[src/rtl/if_stage_pkg.sv]
// Shared constants for the instruction-fetch stage: next-PC select codes,
// FSM state encoding, NOP word and default vectors.
package if_stage_pkg;

    typedef logic [2:0] pc_src_t;

    localparam pc_src_t SRC_PC4    = 3'd0;
    localparam pc_src_t SRC_BRANCH = 3'd1;
    localparam pc_src_t SRC_JUMP   = 3'd2;
    localparam pc_src_t SRC_JR     = 3'd3;
    localparam pc_src_t SRC_IRQ    = 3'd4;
    localparam pc_src_t SRC_EXC    = 3'd5;

    localparam logic [1:0] ST_BOOT  = 2'd0;
    localparam logic [1:0] ST_RUN   = 2'd1;
    localparam logic [1:0] ST_FAULT = 2'd2;

    localparam logic [31:0] NOP = 32'h0000_0000;

    localparam logic [31:0] DEF_RESET_PC = 32'h8000_0000;
    localparam logic [31:0] DEF_IRQ_PC   = 32'h8000_0004;
    localparam logic [31:0] DEF_EXC_PC   = 32'h8000_0008;

    function automatic logic [31:0] jump_addr(input logic [31:0] pc, input logic [25:0] idx);
        return {pc[31:28], idx, 2'b00};
    endfunction

endpackage

[src/rtl/if_stage_if.sv]
// Instruction-memory bus plus IF/ID outputs of the fetch stage.
// master = fetch stage, slave = memory / decode side.
interface if_stage_if;
    logic [30:0] rom_addr;
    logic [31:0] rom_data;
    logic        rom_overflow;
    logic [31:0] if_id_pc;
    logic [31:0] if_id_pc4;
    logic [31:0] if_id_instr;
    logic        if_id_valid;
    logic        fetch_fault;

    modport master (
        output rom_addr, if_id_pc, if_id_pc4, if_id_instr, if_id_valid, fetch_fault,
        input  rom_data, rom_overflow
    );

    modport slave (
        input  rom_addr, if_id_pc, if_id_pc4, if_id_instr, if_id_valid, fetch_fault,
        output rom_data, rom_overflow
    );
endinterface

[src/rtl/if_stage_if_id_reg.sv]
// IF/ID pipeline register: bubble has priority over load, otherwise hold.
// A bubble still records the PC so later stages can attribute it.
module if_id_reg
    import if_stage_pkg::*;
(
    input  logic        clk,
    input  logic        rst_n,
    input  logic        load,
    input  logic        bubble,
    input  logic [31:0] pc,
    input  logic [31:0] instr,
    output logic [31:0] if_id_pc,
    output logic [31:0] if_id_pc4,
    output logic [31:0] if_id_instr,
    output logic        if_id_valid
);

    always_ff @(posedge clk or negedge rst_n) begin
        if (!rst_n) begin
            if_id_pc    <= 32'h0;
            if_id_pc4   <= 32'h0;
            if_id_instr <= NOP;
            if_id_valid <= 1'b0;
        end else if (bubble) begin
            if_id_pc    <= pc;
            if_id_pc4   <= pc + 32'd4;
            if_id_instr <= NOP;
            if_id_valid <= 1'b0;
        end else if (load) begin
            if_id_pc    <= pc;
            if_id_pc4   <= pc + 32'd4;
            if_id_instr <= instr;
            if_id_valid <= 1'b1;
        end
    end

endmodule

[src/rtl/if_stage.sv]
// Instruction-fetch stage: PC register, next-PC select, BOOT/RUN/FAULT FSM.
// Build option BRANCH_DELAY_SLOT_EN keeps the word after a taken branch/jump/jr.
//
// state | meaning
// BOOT  | after reset: one bubble, PC held
// RUN   | normal fetch
// FAULT | fetch fault: pulse fetch_fault, bubble, PC <= EXC_PC
module if_stage
    import if_stage_pkg::*;
#(
    parameter logic [31:0] RESET_PC = DEF_RESET_PC,
    parameter logic [31:0] IRQ_PC   = DEF_IRQ_PC,
    parameter logic [31:0] EXC_PC   = DEF_EXC_PC
) (
    input  logic        clk,
    input  logic        rst_n,
    input  logic        stall,
    input  logic        flush,
    input  pc_src_t     pc_src,
    input  logic [31:0] branch_target,
    input  logic [25:0] jump_index,
    input  logic [31:0] jr_target,
    if_stage_if.master  bus
);

`ifdef BRANCH_DELAY_SLOT_EN
    localparam bit DELAY_SLOT = 1'b1;
`else
    localparam bit DELAY_SLOT = 1'b0;
`endif

    logic [31:0] pc, pc_next, pc_seq, jr_eff;
    logic [1:0]  state, state_next;
    logic        ifid_load, ifid_bubble, redirect, vector;
    logic [31:0] q_pc, q_pc4, q_instr;
    logic        q_valid;

    // User mode may not jump into supervisor space through jr.
    assign jr_eff   = {pc[31] & jr_target[31], jr_target[30:0]};
    assign redirect = (pc_src == SRC_BRANCH) || (pc_src == SRC_JUMP) || (pc_src == SRC_JR);
    assign vector   = (pc_src == SRC_IRQ) || (pc_src == SRC_EXC);

    always_comb begin
        case (pc_src)
            SRC_BRANCH: pc_seq = branch_target;
            SRC_JUMP:   pc_seq = jump_addr(pc, jump_index);
            SRC_JR:     pc_seq = jr_eff;
            SRC_IRQ:    pc_seq = IRQ_PC;
            SRC_EXC:    pc_seq = EXC_PC;
            default:    pc_seq = pc + 32'd4;
        endcase
    end

    always_comb begin
        state_next  = state;
        pc_next     = pc;
        ifid_load   = 1'b0;
        ifid_bubble = 1'b0;
        case (state)
            ST_BOOT: begin
                ifid_bubble = 1'b1;
                state_next  = ST_RUN;
            end
            ST_FAULT: begin
                ifid_bubble = 1'b1;
                pc_next     = (pc_src == SRC_IRQ) ? IRQ_PC : EXC_PC;
                state_next  = ST_RUN;
            end
            default: begin
                if (vector) begin
                    ifid_bubble = 1'b1;
                    pc_next     = pc_seq;
                end else if (bus.rom_overflow && !stall) begin
                    ifid_bubble = 1'b1;
                    state_next  = ST_FAULT;
                end else if (flush) begin
                    ifid_bubble = 1'b1;
                    pc_next     = stall ? pc : pc_seq;
                end else if (!stall) begin
                    pc_next = pc_seq;
                    if (redirect && !DELAY_SLOT) ifid_bubble = 1'b1;
                    else                         ifid_load   = 1'b1;
                end
            end
        endcase
    end

    always_ff @(posedge clk or negedge rst_n) begin
        if (!rst_n) begin
            pc    <= RESET_PC;
            state <= ST_BOOT;
        end else begin
            pc    <= pc_next;
            state <= state_next;
        end
    end

    if_id_reg u_if_id_reg (
        .clk         (clk),
        .rst_n       (rst_n),
        .load        (ifid_load),
        .bubble      (ifid_bubble),
        .pc          (pc),
        .instr       (bus.rom_data),
        .if_id_pc    (q_pc),
        .if_id_pc4   (q_pc4),
        .if_id_instr (q_instr),
        .if_id_valid (q_valid)
    );

    assign bus.rom_addr    = pc[30:0];
    assign bus.if_id_pc    = q_pc;
    assign bus.if_id_pc4   = q_pc4;
    assign bus.if_id_instr = q_instr;
    assign bus.if_id_valid = q_valid;
    assign bus.fetch_fault = (state == ST_FAULT);

endmodule

[src/flat_wrapper.sv]
// flat-port wrapper written by rule: the top's interface ports become plain ports
module if_stage_flat import if_stage_pkg::*;
#(
    parameter logic [31:0] RESET_PC = DEF_RESET_PC,
    parameter logic [31:0] IRQ_PC   = DEF_IRQ_PC,
    parameter logic [31:0] EXC_PC   = DEF_EXC_PC
)
  (clk, rst_n, stall, flush, pc_src, branch_target, jump_index, jr_target, bus_rom_addr, bus_if_id_pc, bus_if_id_pc4, bus_if_id_instr, bus_if_id_valid, bus_fetch_fault, bus_rom_data, bus_rom_overflow);
  if_stage_if bus_i ();
  input  logic clk;
  input  logic rst_n;
  input  logic stall;
  input  logic flush;
  input  pc_src_t pc_src;
  input  logic [31:0] branch_target;
  input  logic [25:0] jump_index;
  input  logic [31:0] jr_target;
  output wire logic [$bits(bus_i.rom_addr)-1:0] bus_rom_addr;
  output wire logic [$bits(bus_i.if_id_pc)-1:0] bus_if_id_pc;
  output wire logic [$bits(bus_i.if_id_pc4)-1:0] bus_if_id_pc4;
  output wire logic [$bits(bus_i.if_id_instr)-1:0] bus_if_id_instr;
  output wire logic [$bits(bus_i.if_id_valid)-1:0] bus_if_id_valid;
  output wire logic [$bits(bus_i.fetch_fault)-1:0] bus_fetch_fault;
  input wire logic [$bits(bus_i.rom_data)-1:0] bus_rom_data;
  input wire logic [$bits(bus_i.rom_overflow)-1:0] bus_rom_overflow;
  assign bus_rom_addr = bus_i.rom_addr;
  assign bus_if_id_pc = bus_i.if_id_pc;
  assign bus_if_id_pc4 = bus_i.if_id_pc4;
  assign bus_if_id_instr = bus_i.if_id_instr;
  assign bus_if_id_valid = bus_i.if_id_valid;
  assign bus_fetch_fault = bus_i.fetch_fault;
  assign bus_i.rom_data = bus_rom_data;
  assign bus_i.rom_overflow = bus_rom_overflow;
  if_stage #(.RESET_PC(RESET_PC), .IRQ_PC(IRQ_PC), .EXC_PC(EXC_PC)) u_core (.clk(clk), .rst_n(rst_n), .stall(stall), .flush(flush), .pc_src(pc_src), .branch_target(branch_target), .jump_index(jump_index), .jr_target(jr_target), .bus(bus_i));
endmodule
[config.mk]
export PLATFORM = asap7
export DESIGN_NAME = if_stage_flat
export DESIGN_NICKNAME = d
export VERILOG_FILES = /design/src/rtl/if_stage_pkg.sv /design/src/rtl/if_stage_if.sv /design/src/rtl/if_stage_if_id_reg.sv /design/src/rtl/if_stage.sv /design/src/flat_wrapper.sv
export SDC_FILE = /design/constraint.sdc
export NUM_CORES = 1
export LEC_CHECK = 0
export ABC_AREA = 1
export BUFFER_PORTS_ARGS = -buffer_cell BUFx2_ASAP7_75t_R
export CORE_ASPECT_RATIO = 1.25
export CORE_MARGIN = 1
export CORE_UTILIZATION = 49
export CORNER = TC
export CTS_CLUSTER_SIZE = 14
export DETAILED_ROUTE_END_ITERATION = 8
export GPL_TIMING_DRIVEN = 0
export PLACE_DENSITY = 0.85
export SKIP_LAST_GASP = 1
export SYNTH_ARGS = -nofsm -noshare
export SYNTH_HDL_FRONTEND = slang
export SYNTH_SLANG_ARGS = --single-unit
[constraint.sdc]
# times in ps, capacitances in fF
create_clock -name clk -period 298 [get_ports clk]
set_clock_uncertainty 15 [all_clocks]
set_input_delay 14.9 -clock clk [delete_from_list [all_inputs] [get_ports clk]]
set_output_delay 14.9 -clock clk [all_outputs]
set_load 0.5 [all_outputs]
==> metrics.csv, run 1 <==
stage;metric;value;unit
critical_path;startpoint_type;register;
drt;wl_m4;504;µm
power;vdd_ir_drop_max;0.00427;V
final_layout;layout-drive-gt1-share;45.7;%
synth;ys_warn_count;1;
outcome;status;finished with violations;
outcome;violations;negative hold slack;
final_layout;diodes;0;
sta;max_freq;3390;MHz
floorplan;start_util;49.6;%
critical_path;slowest_delay;55;ps
critical_path;crit_chain;BUFx2, NOR2x1, NAND2x1, NOR2x2, NAND2x2, INVx1, NAND2x1, NAND2x1, OAI21x1;
synth;synth.yosys.seq_area_share;39.8;%
critical_path;crit_family;simple AND/OR/NAND/NOR gates;
drt;wl_m2;1080;µm
critical_path;crit_required;346;ps
drt;wl_m3;2120;µm
place;placed_cell_area;152;µm²
floorplan;core_area;247;µm²
final_layout;nFillCells;972;
hold_path;hold_class;input port to register;
global_routing;grt_pass1_vias;11000;
critical_path;arrival;344;ps
synth;syn_inst;962;
sta;hold_ws;-1.07;ps
final_layout;fin_area;185;µm²
power;leakage;139;nW
floorplan;ios;259;
floorplan;dieArea;318;µm²
final_layout;regArea;48.9;µm²
global_routing;grt_pass1_wl;5740;µm
global_routing;grt_max_degree;60;
clock_tree;cts_buffer_depth;2;
drt;avgRoutedWirePerCell;2.07;µm
sta;finalCritPeriodShare;99.1;%
sta;post-route-min-period;295;ps
run;maxCapViolations;0;
drt;drtAntennaViolNets;0;
sta;finalSetupViolCount;0;
synth;ys_ff_latch;129;
drt;drt_iter0_drc;183;
global_routing;overflow;0;
clock_tree;clkTransAtPathRegs;16;ps
synth;avgSynthCellArea;0.128;µm²
final_layout;finalNetCount;1860;
sta;relSlewSlack;64.9;%
critical_path;path_max_fanout;6;
clock_tree;cts_tree;done;
sta;worst_pin_slew;112;ps
place;gp_congestion;0.604;
synth;syn_area;123;µm²
drt;top_layer;M5;
critical_path;cp_slowest_cell;DFFASRHQNx1;
clock_tree;clkLatencyLatePin;88;ps
clock_tree;numCtsBuffers;17;
drt;num_vias;11800;
drt;via_per_inst;6.31;
drt;drt_first_pass_iters;4;
critical_path;worstSetupPathType;register to register;
synth;synth.distinct_cells;31;
global_routing;grt_use_total;14.3;%
floorplan;die_w;16.2;µm
sta;drv_slew;0;
place;hpwl;2450;µm
drt;finalWirelength;3880;µm
final_layout;final_util;74.7;%
sta;finalHoldViolations;1;
sta;rsz0062_at_grt;yes;
critical_path;crit_path_end_kind;register;
floorplan;fp.dieH;19.7;µm
critical_path;critPathBufInv;2;
final_layout;area.growth.synth_to_final;50.6;%
power;pwr_density_cell;10900;nW/µm²
clock_tree;h-tree-depth;4;
clock_tree;root_buffer;BUFx4;
place;portBuffers;258;
floorplan;rows;65;
critical_path;path_common_cell;NAND2x1;
clock_tree;clock-sinks;129;
final_layout;multi_input_comb_area;59.3;µm²
drt;drc;0;
cells in the mapped netlist (all sizes together):
cell,n,area (µm²)
AND2,15,1.31
AND3,90,7.87
AND4,1,0.102
AO21,7,0.612
AO22,5,0.656
AOI21,52,6.07
AOI22,6,0.875
BUF,83,6.90
DFFASRHQN,129,48.9
INV,188,8.30
NAND2,148,13.1
NAND3,19,3.18
NOR2,53,4.87
NOR3,3,0.481
OA21,4,0.408
OAI21,87,10.1
OAI22,34,4.96
OR2,4,0.350
OR3,22,1.92
OR4,1,0.117
TIEHI,1,0.0437
XOR2,10,1.60
per-layer routing:
metal	vias up	global-route usage (%)
M7	-	0
M6	0	0
M5	0	4.15
M4	164	4.68
M3	1076	32.5
M2	6170	27.6
M1	4409	-
final timing paths:
kind	end	startpoint	depth (start not counted)	slack (ps)
worst max-delay path	u_core.u_if_id_reg.if_id_pc4[21]$_DFFE_PN0P_	u_core.pc[6]$_DFFE_PN0P_	9	3
worst min-delay path	u_core.pc[25]$_DFFE_PN0P_	jump_index[23]	6	-1
worst max register to register	u_core.u_if_id_reg.if_id_pc4[21]$_DFFE_PN0P_	u_core.pc[6]$_DFFE_PN0P_	9	3
worst min register to register	u_core.u_if_id_reg.if_id_instr[5]$_DFFE_PN0P_	u_core.u_if_id_reg.if_id_instr[5]$_DFFE_PN0P_	1	40
max in group asynchronous	u_core.pc[31]$_DFFE_PN1P_	rst_n	7	124
min in group asynchronous	u_core.u_if_id_reg.if_id_pc4[20]$_DFFE_PN0P_	rst_n	6	6
cell usage in the layout, fill, tap and decap left out, drive strengths merged:
master,n
AO22,5
OR2,4
AOI22,6
AND4,1
BUF,728
TIEHI,129
CKINVDC,1
AOI21,52
AO21,7
AND3,90
NOR3,3
OA21,4
DFFASRHQN,129
NAND2,148
XOR2,10
OR4,1
INV,195
OAI21,87
NAND3,19
OR3,22
NOR2,53
OAI22,34
AND2,15
worst register-to-register path, stage by stage, from the launching register on:
cell and delay (ps):
DFFASRHQNx1 55, BUFx2 34, NOR2x1 25, NAND2x1 25
NOR2x2 25, NAND2x2 22, INVx1 17, NAND2x1 22
NAND2x1 16, OAI21x1 15
layout make-up:
| class | count | share of cell area, % |
|---|---|---|
| clock buffers | 24 | 2.42 |
| inverters | 188 | 4.51 |
| multi-input cells | 561 | 32.1 |
| clock inverters | 8 | 0.544 |
| well taps | 130 | 2.05 |
| plain buffers | 83 | 3.79 |
| tie cells | 129 | 3.05 |
| flip-flops and latches | 129 | 26.5 |
| repair buffers | 621 | 25.1 |
power by group:
group          internal (mW)  switching, mW  leakage [nW]  total (mW)
registers              0.548         0.0964          21.5       0.645
logic                  0.395          0.428           110       0.824
clock network          0.321          0.228          7.55       0.549
what timing repair did:
item / in CTS / in global routing
gates cloned: 0 / 0
pin swaps: 1 / 3
gates resized for setup: 7 / 13
endpoints found under the hold margin: 199 / 18
hold buffers: 304 / 33
setup buffers: 6 / 18
setup endpoints to repair: 81 / 43
sequential cells by signal, indices dropped and copies added (netlist names):
register / count
u_core.pc: 32
u_core.u_if_id_reg.if_id_instr: 32
u_core.u_if_id_reg.if_id_pc: 32
u_core.u_if_id_reg.if_id_pc4: 30
u_core.state: 2
u_core.u_if_id_reg.if_id_valid: 1
kinds of logic after synthesis:
family	after synthesis	share of synthesized area [%]
flops	129	39.8
xor+xnor	10	1.31
other cells	1	0.0356
compound gates	195	19.3
simple gates	356	27.1
buf+inv	271	12.4
through the flow:
stage	setup WS (ps)	setup TNS [ps]	power [mW]	hold slack, ps	cells
2_1_floorplan	1.21	0	1.11	-26.8	1090
3_3_place_gp	-62.5	-614	1.33	22.3	1478
3_5_place_dp	-32.8	-771	1.35	10.8	1480
4_1_cts	-9.75	-46.6	1.97	-25.8	1822
5_1_grt	-4.10	-23.4	2.07	-0.164	1873
6_report	2.76	0	2.02	-1.07	1873
(Power assumes the default switching activity.)
==> run 2: changes to the inputs <==
Settings changed: CELL_PAD_IN_SITES_DETAIL_PLACEMENT set to 1, CELL_PAD_IN_SITES_GLOBAL_PLACEMENT set to 1, CORE_UTILIZATION 49 to 38, SETUP_SLACK_MARGIN set to 10.0.
==> run 2 against run 1 <==
Compared with the run above: the run now ends clean; critical endpoint is now u_core.pc[21]$_DFFE_PN0P_; total power rose by 1.2%; global-route usage is 0.22 points lower; sequential share of layout area is 0.65 points lower; via count grew 5.3%; routed wire length up 28%; clock power down 6.7%.
==> metrics.csv, run 2 (same netlist as run 1, synthesis figures left out) <==
stage;metric;value;unit
clock_tree;clock-sinks;129;
clock_tree;h-tree-depth;4;
power;vdd_ir_drop_max;0.00574;V
critical_path;worstSetupPathType;register to register;
final_layout;final_cell_mix;BUFx2 (660), INVx1 (180), NAND2x1 (130), DFFASRHQNx1 (129), TIEHIx1 (129);
global_routing;grt_pass1_wl;6850;µm
floorplan;ios;259;
sta;relSlewSlack;66.5;%
floorplan;start_util;38.3;%
drt;wl_m4;503;µm
clock_tree;clkTransAtPathRegs;14;ps
drt;avgRoutedWirePerCell;2.58;µm
sta;worst_pin_slew;107;ps
hold_path;hold_depth;6;
drt;wl_m3;2780;µm
floorplan;fp.dieH;22.1;µm
power;leakage;146;nW
clock_tree;root_buffer;BUFx4;
place;hpwl;2810;µm
sta;finalHoldViolations;0;
final_layout;finalNonFillerCells;1926;
final_layout;reg_top3;u_core.pc: 32 flops, u_core.u_if_id_reg.if_id_instr: 32 flops, u_core.u_if_id_reg.if_id_pc: 32 flops;
hold_path;hold_class;input port to register;
clock_tree;numCtsBuffers;17;
drt;drt_first_pass_iters;4;
drt;via_per_inst;6.46;
sta;rsz0062_at_grt;yes;
outcome;status;completed;
final_layout;final_common_cell;BUFx2;
sta;drv_slew;0;
power;pwr_density_cell;10800;nW/µm²
drt;num_vias;12400;
sta;finalSetupViolCount;0;
final_layout;area.growth.synth_to_final;54.4;%
place;portBuffers;258;
drt;drt_iter0_drc;139;
final_layout;final_util;59.1;%
critical_path;crit_required;361;ps
drt;drc;0;
sta;finalCritPeriodShare;98.7;%
final_layout;diodes;0;
clock_tree;cts_tree;done;
sta;max_freq;3400;MHz
floorplan;core_area;320;µm²
drt;wl_m2;1430;µm
global_routing;overflow;0;
final_layout;finalNetCount;1896;
drt;finalWirelength;4970;µm
sta;hold_ws;3.97;ps
global_routing;grt_use_total;14.0;%
drt;top_layer;M7;
global_routing;grt_max_degree;57;
critical_path;rr_worst_depth;8;
critical_path;arrival;357;ps
floorplan;rows;74;
sta;post-route-min-period;294;ps
run;maxCapViolations;0;
clock_tree;clkLatencyLatePin;87;ps
final_layout;layout-drive-gt1-share;47.6;%
critical_path;startpoint_type;register;
critical_path;crit_path_end_kind;register;
critical_path;path_max_fanout;6;
floorplan;dieArea;399;µm²
place;placedCellCount;1498;
floorplan;die_w;18.1;µm
clock_tree;cts_buffer_depth;2;
place;gp_congestion;0.561;
drt;drtAntennaViolNets;0;
global_routing;grt_pass1_vias;12000;
[run 2: what timing repair did]
item	in CTS	in global routing
endpoints found under the setup margin	87	121
setup buffers	15	38
pin swaps	5	30
hold buffers	310	33
gates resized for setup	21	29
gates cloned	1	2
endpoints found under the hold margin	197	18
[run 2: path summary, 6_finish.rpt]
check                                                       startpoint                                            to  slack (ps)
max                                          u_core.pc[15]$_DFFE_PN0P_                     u_core.pc[21]$_DFFE_PN0P_           4
max in group asynchronous                                        rst_n                     u_core.pc[31]$_DFFE_PN1P_         120
min reg2reg                u_core.u_if_id_reg.if_id_pc[14]$_DFFE_PN0P_   u_core.u_if_id_reg.if_id_pc[14]$_DFFE_PN0P_          42
max reg2reg                                  u_core.pc[15]$_DFFE_PN0P_                     u_core.pc[21]$_DFFE_PN0P_           4
min in group asynchronous                                        rst_n  u_core.u_if_id_reg.if_id_pc4[22]$_DFFE_PN0P_          10
min                                                  branch_target[14]                     u_core.pc[14]$_DFFE_PN0P_           4
[run 2: layer usage]
metal | vias up | track usage, %
M1 | 4479 | -
M2 | 6764 | 25.4
M3 | 995 | 33.3
M4 | 197 | 4.30
M5 | 4 | 4.52
M6 | 2 | 0.0317
M7 | - | 0.212
[run 2: area by class of cell]
type                       instances  area (µm²)
multi-input combinational        561        60.2
sequential                       129        48.9
timing repair buffer             657        50.0
inverter                         188        8.35
tie                              129        5.64
tap                              148        4.32
clock buffer                      20        3.82
clock inverter                    11       0.991
buffer                            83        7.26
fill                            2561         131
[run 2: through the flow]
stage               power [mW]  instance area (µm²)  setup WS, ps  TNS (ps)
floorplan                 1.11                  128          5.66         0
global placement          1.34                  152         -62.7      -392
detailed placement        1.36                  152         -29.0      -426
CTS                       1.95                  182          5.78         0
global route              2.10                  190         -4.37     -9.70
finish                    2.04                  190          3.80         0
[run 2: critical path: stages, from the launching register on]
cell and delay (ps):
DFFASRHQNx1 77, NOR2x1 35, NAND2x1 33, NOR2x1 24
NAND2x2 27, BUFx3 24, OAI21x1 14, NAND3x1 18
AOI21x1 16
[run 2: power breakdown]
part	internal, mW	leakage, nW	switching [mW]
clock network	0.281	6.82	0.230
logic	0.417	118	0.465
registers	0.548	21.5	0.0989
==> run 3: changes to the inputs <==
Settings changed: SETUP_SLACK_MARGIN 10.0 to 2.0, TNS_END_PERCENT set to 10.
==> run 3 against run 2 <==
Compared with the run above: global-route usage fell by 0.28 points; largest power group unchanged; critical path depth fell by 1; highest routed layer unchanged; die area did not move; non-clock buffer count decreased by 25.
==> metrics.csv, run 3 (same netlist as run 1, synthesis figures left out) <==
stage;metric;value;unit
place;hpwl;2820;µm
sta;finalSetupViolCount;0;
drt;avgRoutedWirePerCell;2.50;µm
final_layout;multi_input_comb_area;59.5;µm²
clock_tree;clkTransAtPathRegs;15;ps
outcome;status;completed;
hold_path;hold_class;input port to register;
sta;rsz0062_at_grt;yes;
final_layout;area.growth.synth_to_final;51.4;%
critical_path;worstSetupPathType;register to register;
final_layout;finalNetCount;1871;
sta;worst_pin_slew;146;ps
hold_path;hold_depth;6;
hold_path;hold_end;u_core.pc[21]$_DFFE_PN0P_;
critical_path;crit_path_end_kind;register;
sta;drv_slew;0;
clock_tree;cts_buffer_depth;2;
floorplan;rows;74;
drt;drc;0;
drt;drt_first_pass_iters;5;
final_layout;fin_area;186;µm²
power;power;2.01;mW
global_routing;grt_max_degree;52;
clock_tree;root_buffer;BUFx4;
clock_tree;h-tree-depth;4;
clock_tree;clkLatencyLatePin;87;ps
drt;num_vias;12100;
critical_path;path_max_fanout;6;
sta;max_freq;3400;MHz
floorplan;ios;259;
global_routing;grt_pass1_wl;6680;µm
place;gp_congestion;0.566;
global_routing;grt_use_total;13.8;%
place;portBuffers;258;
drt;via_per_inst;6.34;
floorplan;start_util;38.3;%
final_layout;layout-drive-gt1-share;46.1;%
clock_tree;cts_tree;done;
drt;drtAntennaViolNets;0;
clock_tree;numCtsBuffers;17;
final_layout;diodes;0;
drt;finalWirelength;4760;µm
final_layout;reg_top3;u_core.pc: 32 flops, u_core.u_if_id_reg.if_id_instr: 32 flops, u_core.u_if_id_reg.if_id_pc: 32 flops;
final_layout;final_common_cell;BUFx2;
sta;setup_tns;0;ps
place;placed_cell_area;152;µm²
sta;finalHoldViolations;0;
final_layout;final_cell_mix;BUFx2 (670), INVx1 (181), NAND2x1 (137), DFFASRHQNx1 (129), TIEHIx1 (129);
critical_path;arrival;344;ps
run;maxCapViolations;0;
drt;drt_iter0_drc;165;
critical_path;rrSetupSlack;4;ps
critical_path;rr_worst_depth;7;
floorplan;core_area;320;µm²
floorplan;dieArea;399;µm²
critical_path;startpoint_type;register;
sta;finalCritPeriodShare;98.7;%
sta;hold_ws;3.37;ps
power;vdd_ir_drop_max;0.00522;V
sta;post-route-min-period;294;ps
hold_path;worstHoldStart;jump_index[19];
global_routing;overflow;0;
floorplan;fp.dieH;22.1;µm
sta;relSlewSlack;54.3;%
clock_tree;clock-sinks;129;
power;leakage;139;nW
final_layout;nFillCells;2537;
critical_path;reg2reg_to;u_core.pc[18]$_DFFE_PN0P_;
global_routing;grt_pass1_vias;11600;
critical_path;crit_required;348;ps
critical_path;r2r-start;u_core.pc[16]$_DFFE_PN0P_;
power;pwr_density_cell;10800;nW/µm²
place;placedCellCount;1498;
floorplan;die_w;18.1;µm
final_layout;finalNonFillerCells;1901;
final_layout;regArea;48.9;µm²
[run 3: cell count changes in the layout (fill, tap and decap cells not counted), sizes merged]
cell	change
INV	-4
BUF	-21
[run 3: worst max-delay path, cell delays in order, from the launching register on]
cell         delay (ps)
DFFASRHQNx1          80
NOR2x1               30
NAND2x1              27
NOR2x1               26
NAND2x2              30
AND2x2               31
OAI21x1              15
AOI21x1              15
[run 3: final cells by class]
cell class	instances	share of cell area, %
plain buffers	83	3.78
clock buffers	24	2.28
clock inverters	7	0.330
inverters	188	4.49
multi-input cells	561	32.0
flip-flops and latches	129	26.3
well taps	148	2.32
tie cells	129	3.04
repair buffers	632	25.4
[run 3: worst max-delay path by stage]
stage	startpoint	to	slack, ps	depth (start not counted)
2_1_floorplan	u_core.pc[2]$_DFFE_PN0P_	u_core.pc[18]$_DFFE_PN0P_	1	7
3_3_place_gp	rst_n	u_core.pc[31]$_DFFE_PN1P_	-61	1
3_5_place_dp	u_core.pc[2]$_DFFE_PN0P_	u_core.pc[18]$_DFFE_PN0P_	-36	7
4_1_cts	u_core.pc[6]$_DFFE_PN0P_	u_core.u_if_id_reg.if_id_pc4[30]$_DFFE_PN0P_	1	7
5_1_grt	u_core.pc[16]$_DFFE_PN0P_	u_core.pc[18]$_DFFE_PN0P_	-4	7
6_report	u_core.pc[16]$_DFFE_PN0P_	u_core.pc[18]$_DFFE_PN0P_	4	7
[run 3: routing by layer]
metal / up-vias / track usage [%] / routed length [µm]
M1: 4431 / - / -
M2: 6514 / 25.3 / 1420
M3: 894 / 32.3 / 2660
M4: 213 / 3.77 / 441
M5: 4 / 4.83 / 236
M6: 2 / 0 / 0
M7: - / 0.156 / 6
[run 3: per-stage QoR]
step	util (%)	setup slack, ps
floorplan	-	1.21
global placement	47.3	-61.0
global route	58.0	-4.38
detailed placement	47.5	-36.5
finish	58.0	4.01
CTS	56.4	1.16
[run 3: timing repair]
action | in CTS | in global routing
hold buffers | 308 | 41
endpoints found under the hold margin | 148 | 22
gates cloned | 0 | 1
gates resized for setup | 11 | 15
pin swaps | 0 | 6
endpoints found under the setup margin | 92 | 99
setup buffers | 5 | 17
[run 3: power breakdown]
part	internal (mW)	switching (mW)
clock	0.298	0.218
combinational	0.400	0.446
sequential	0.549	0.0981
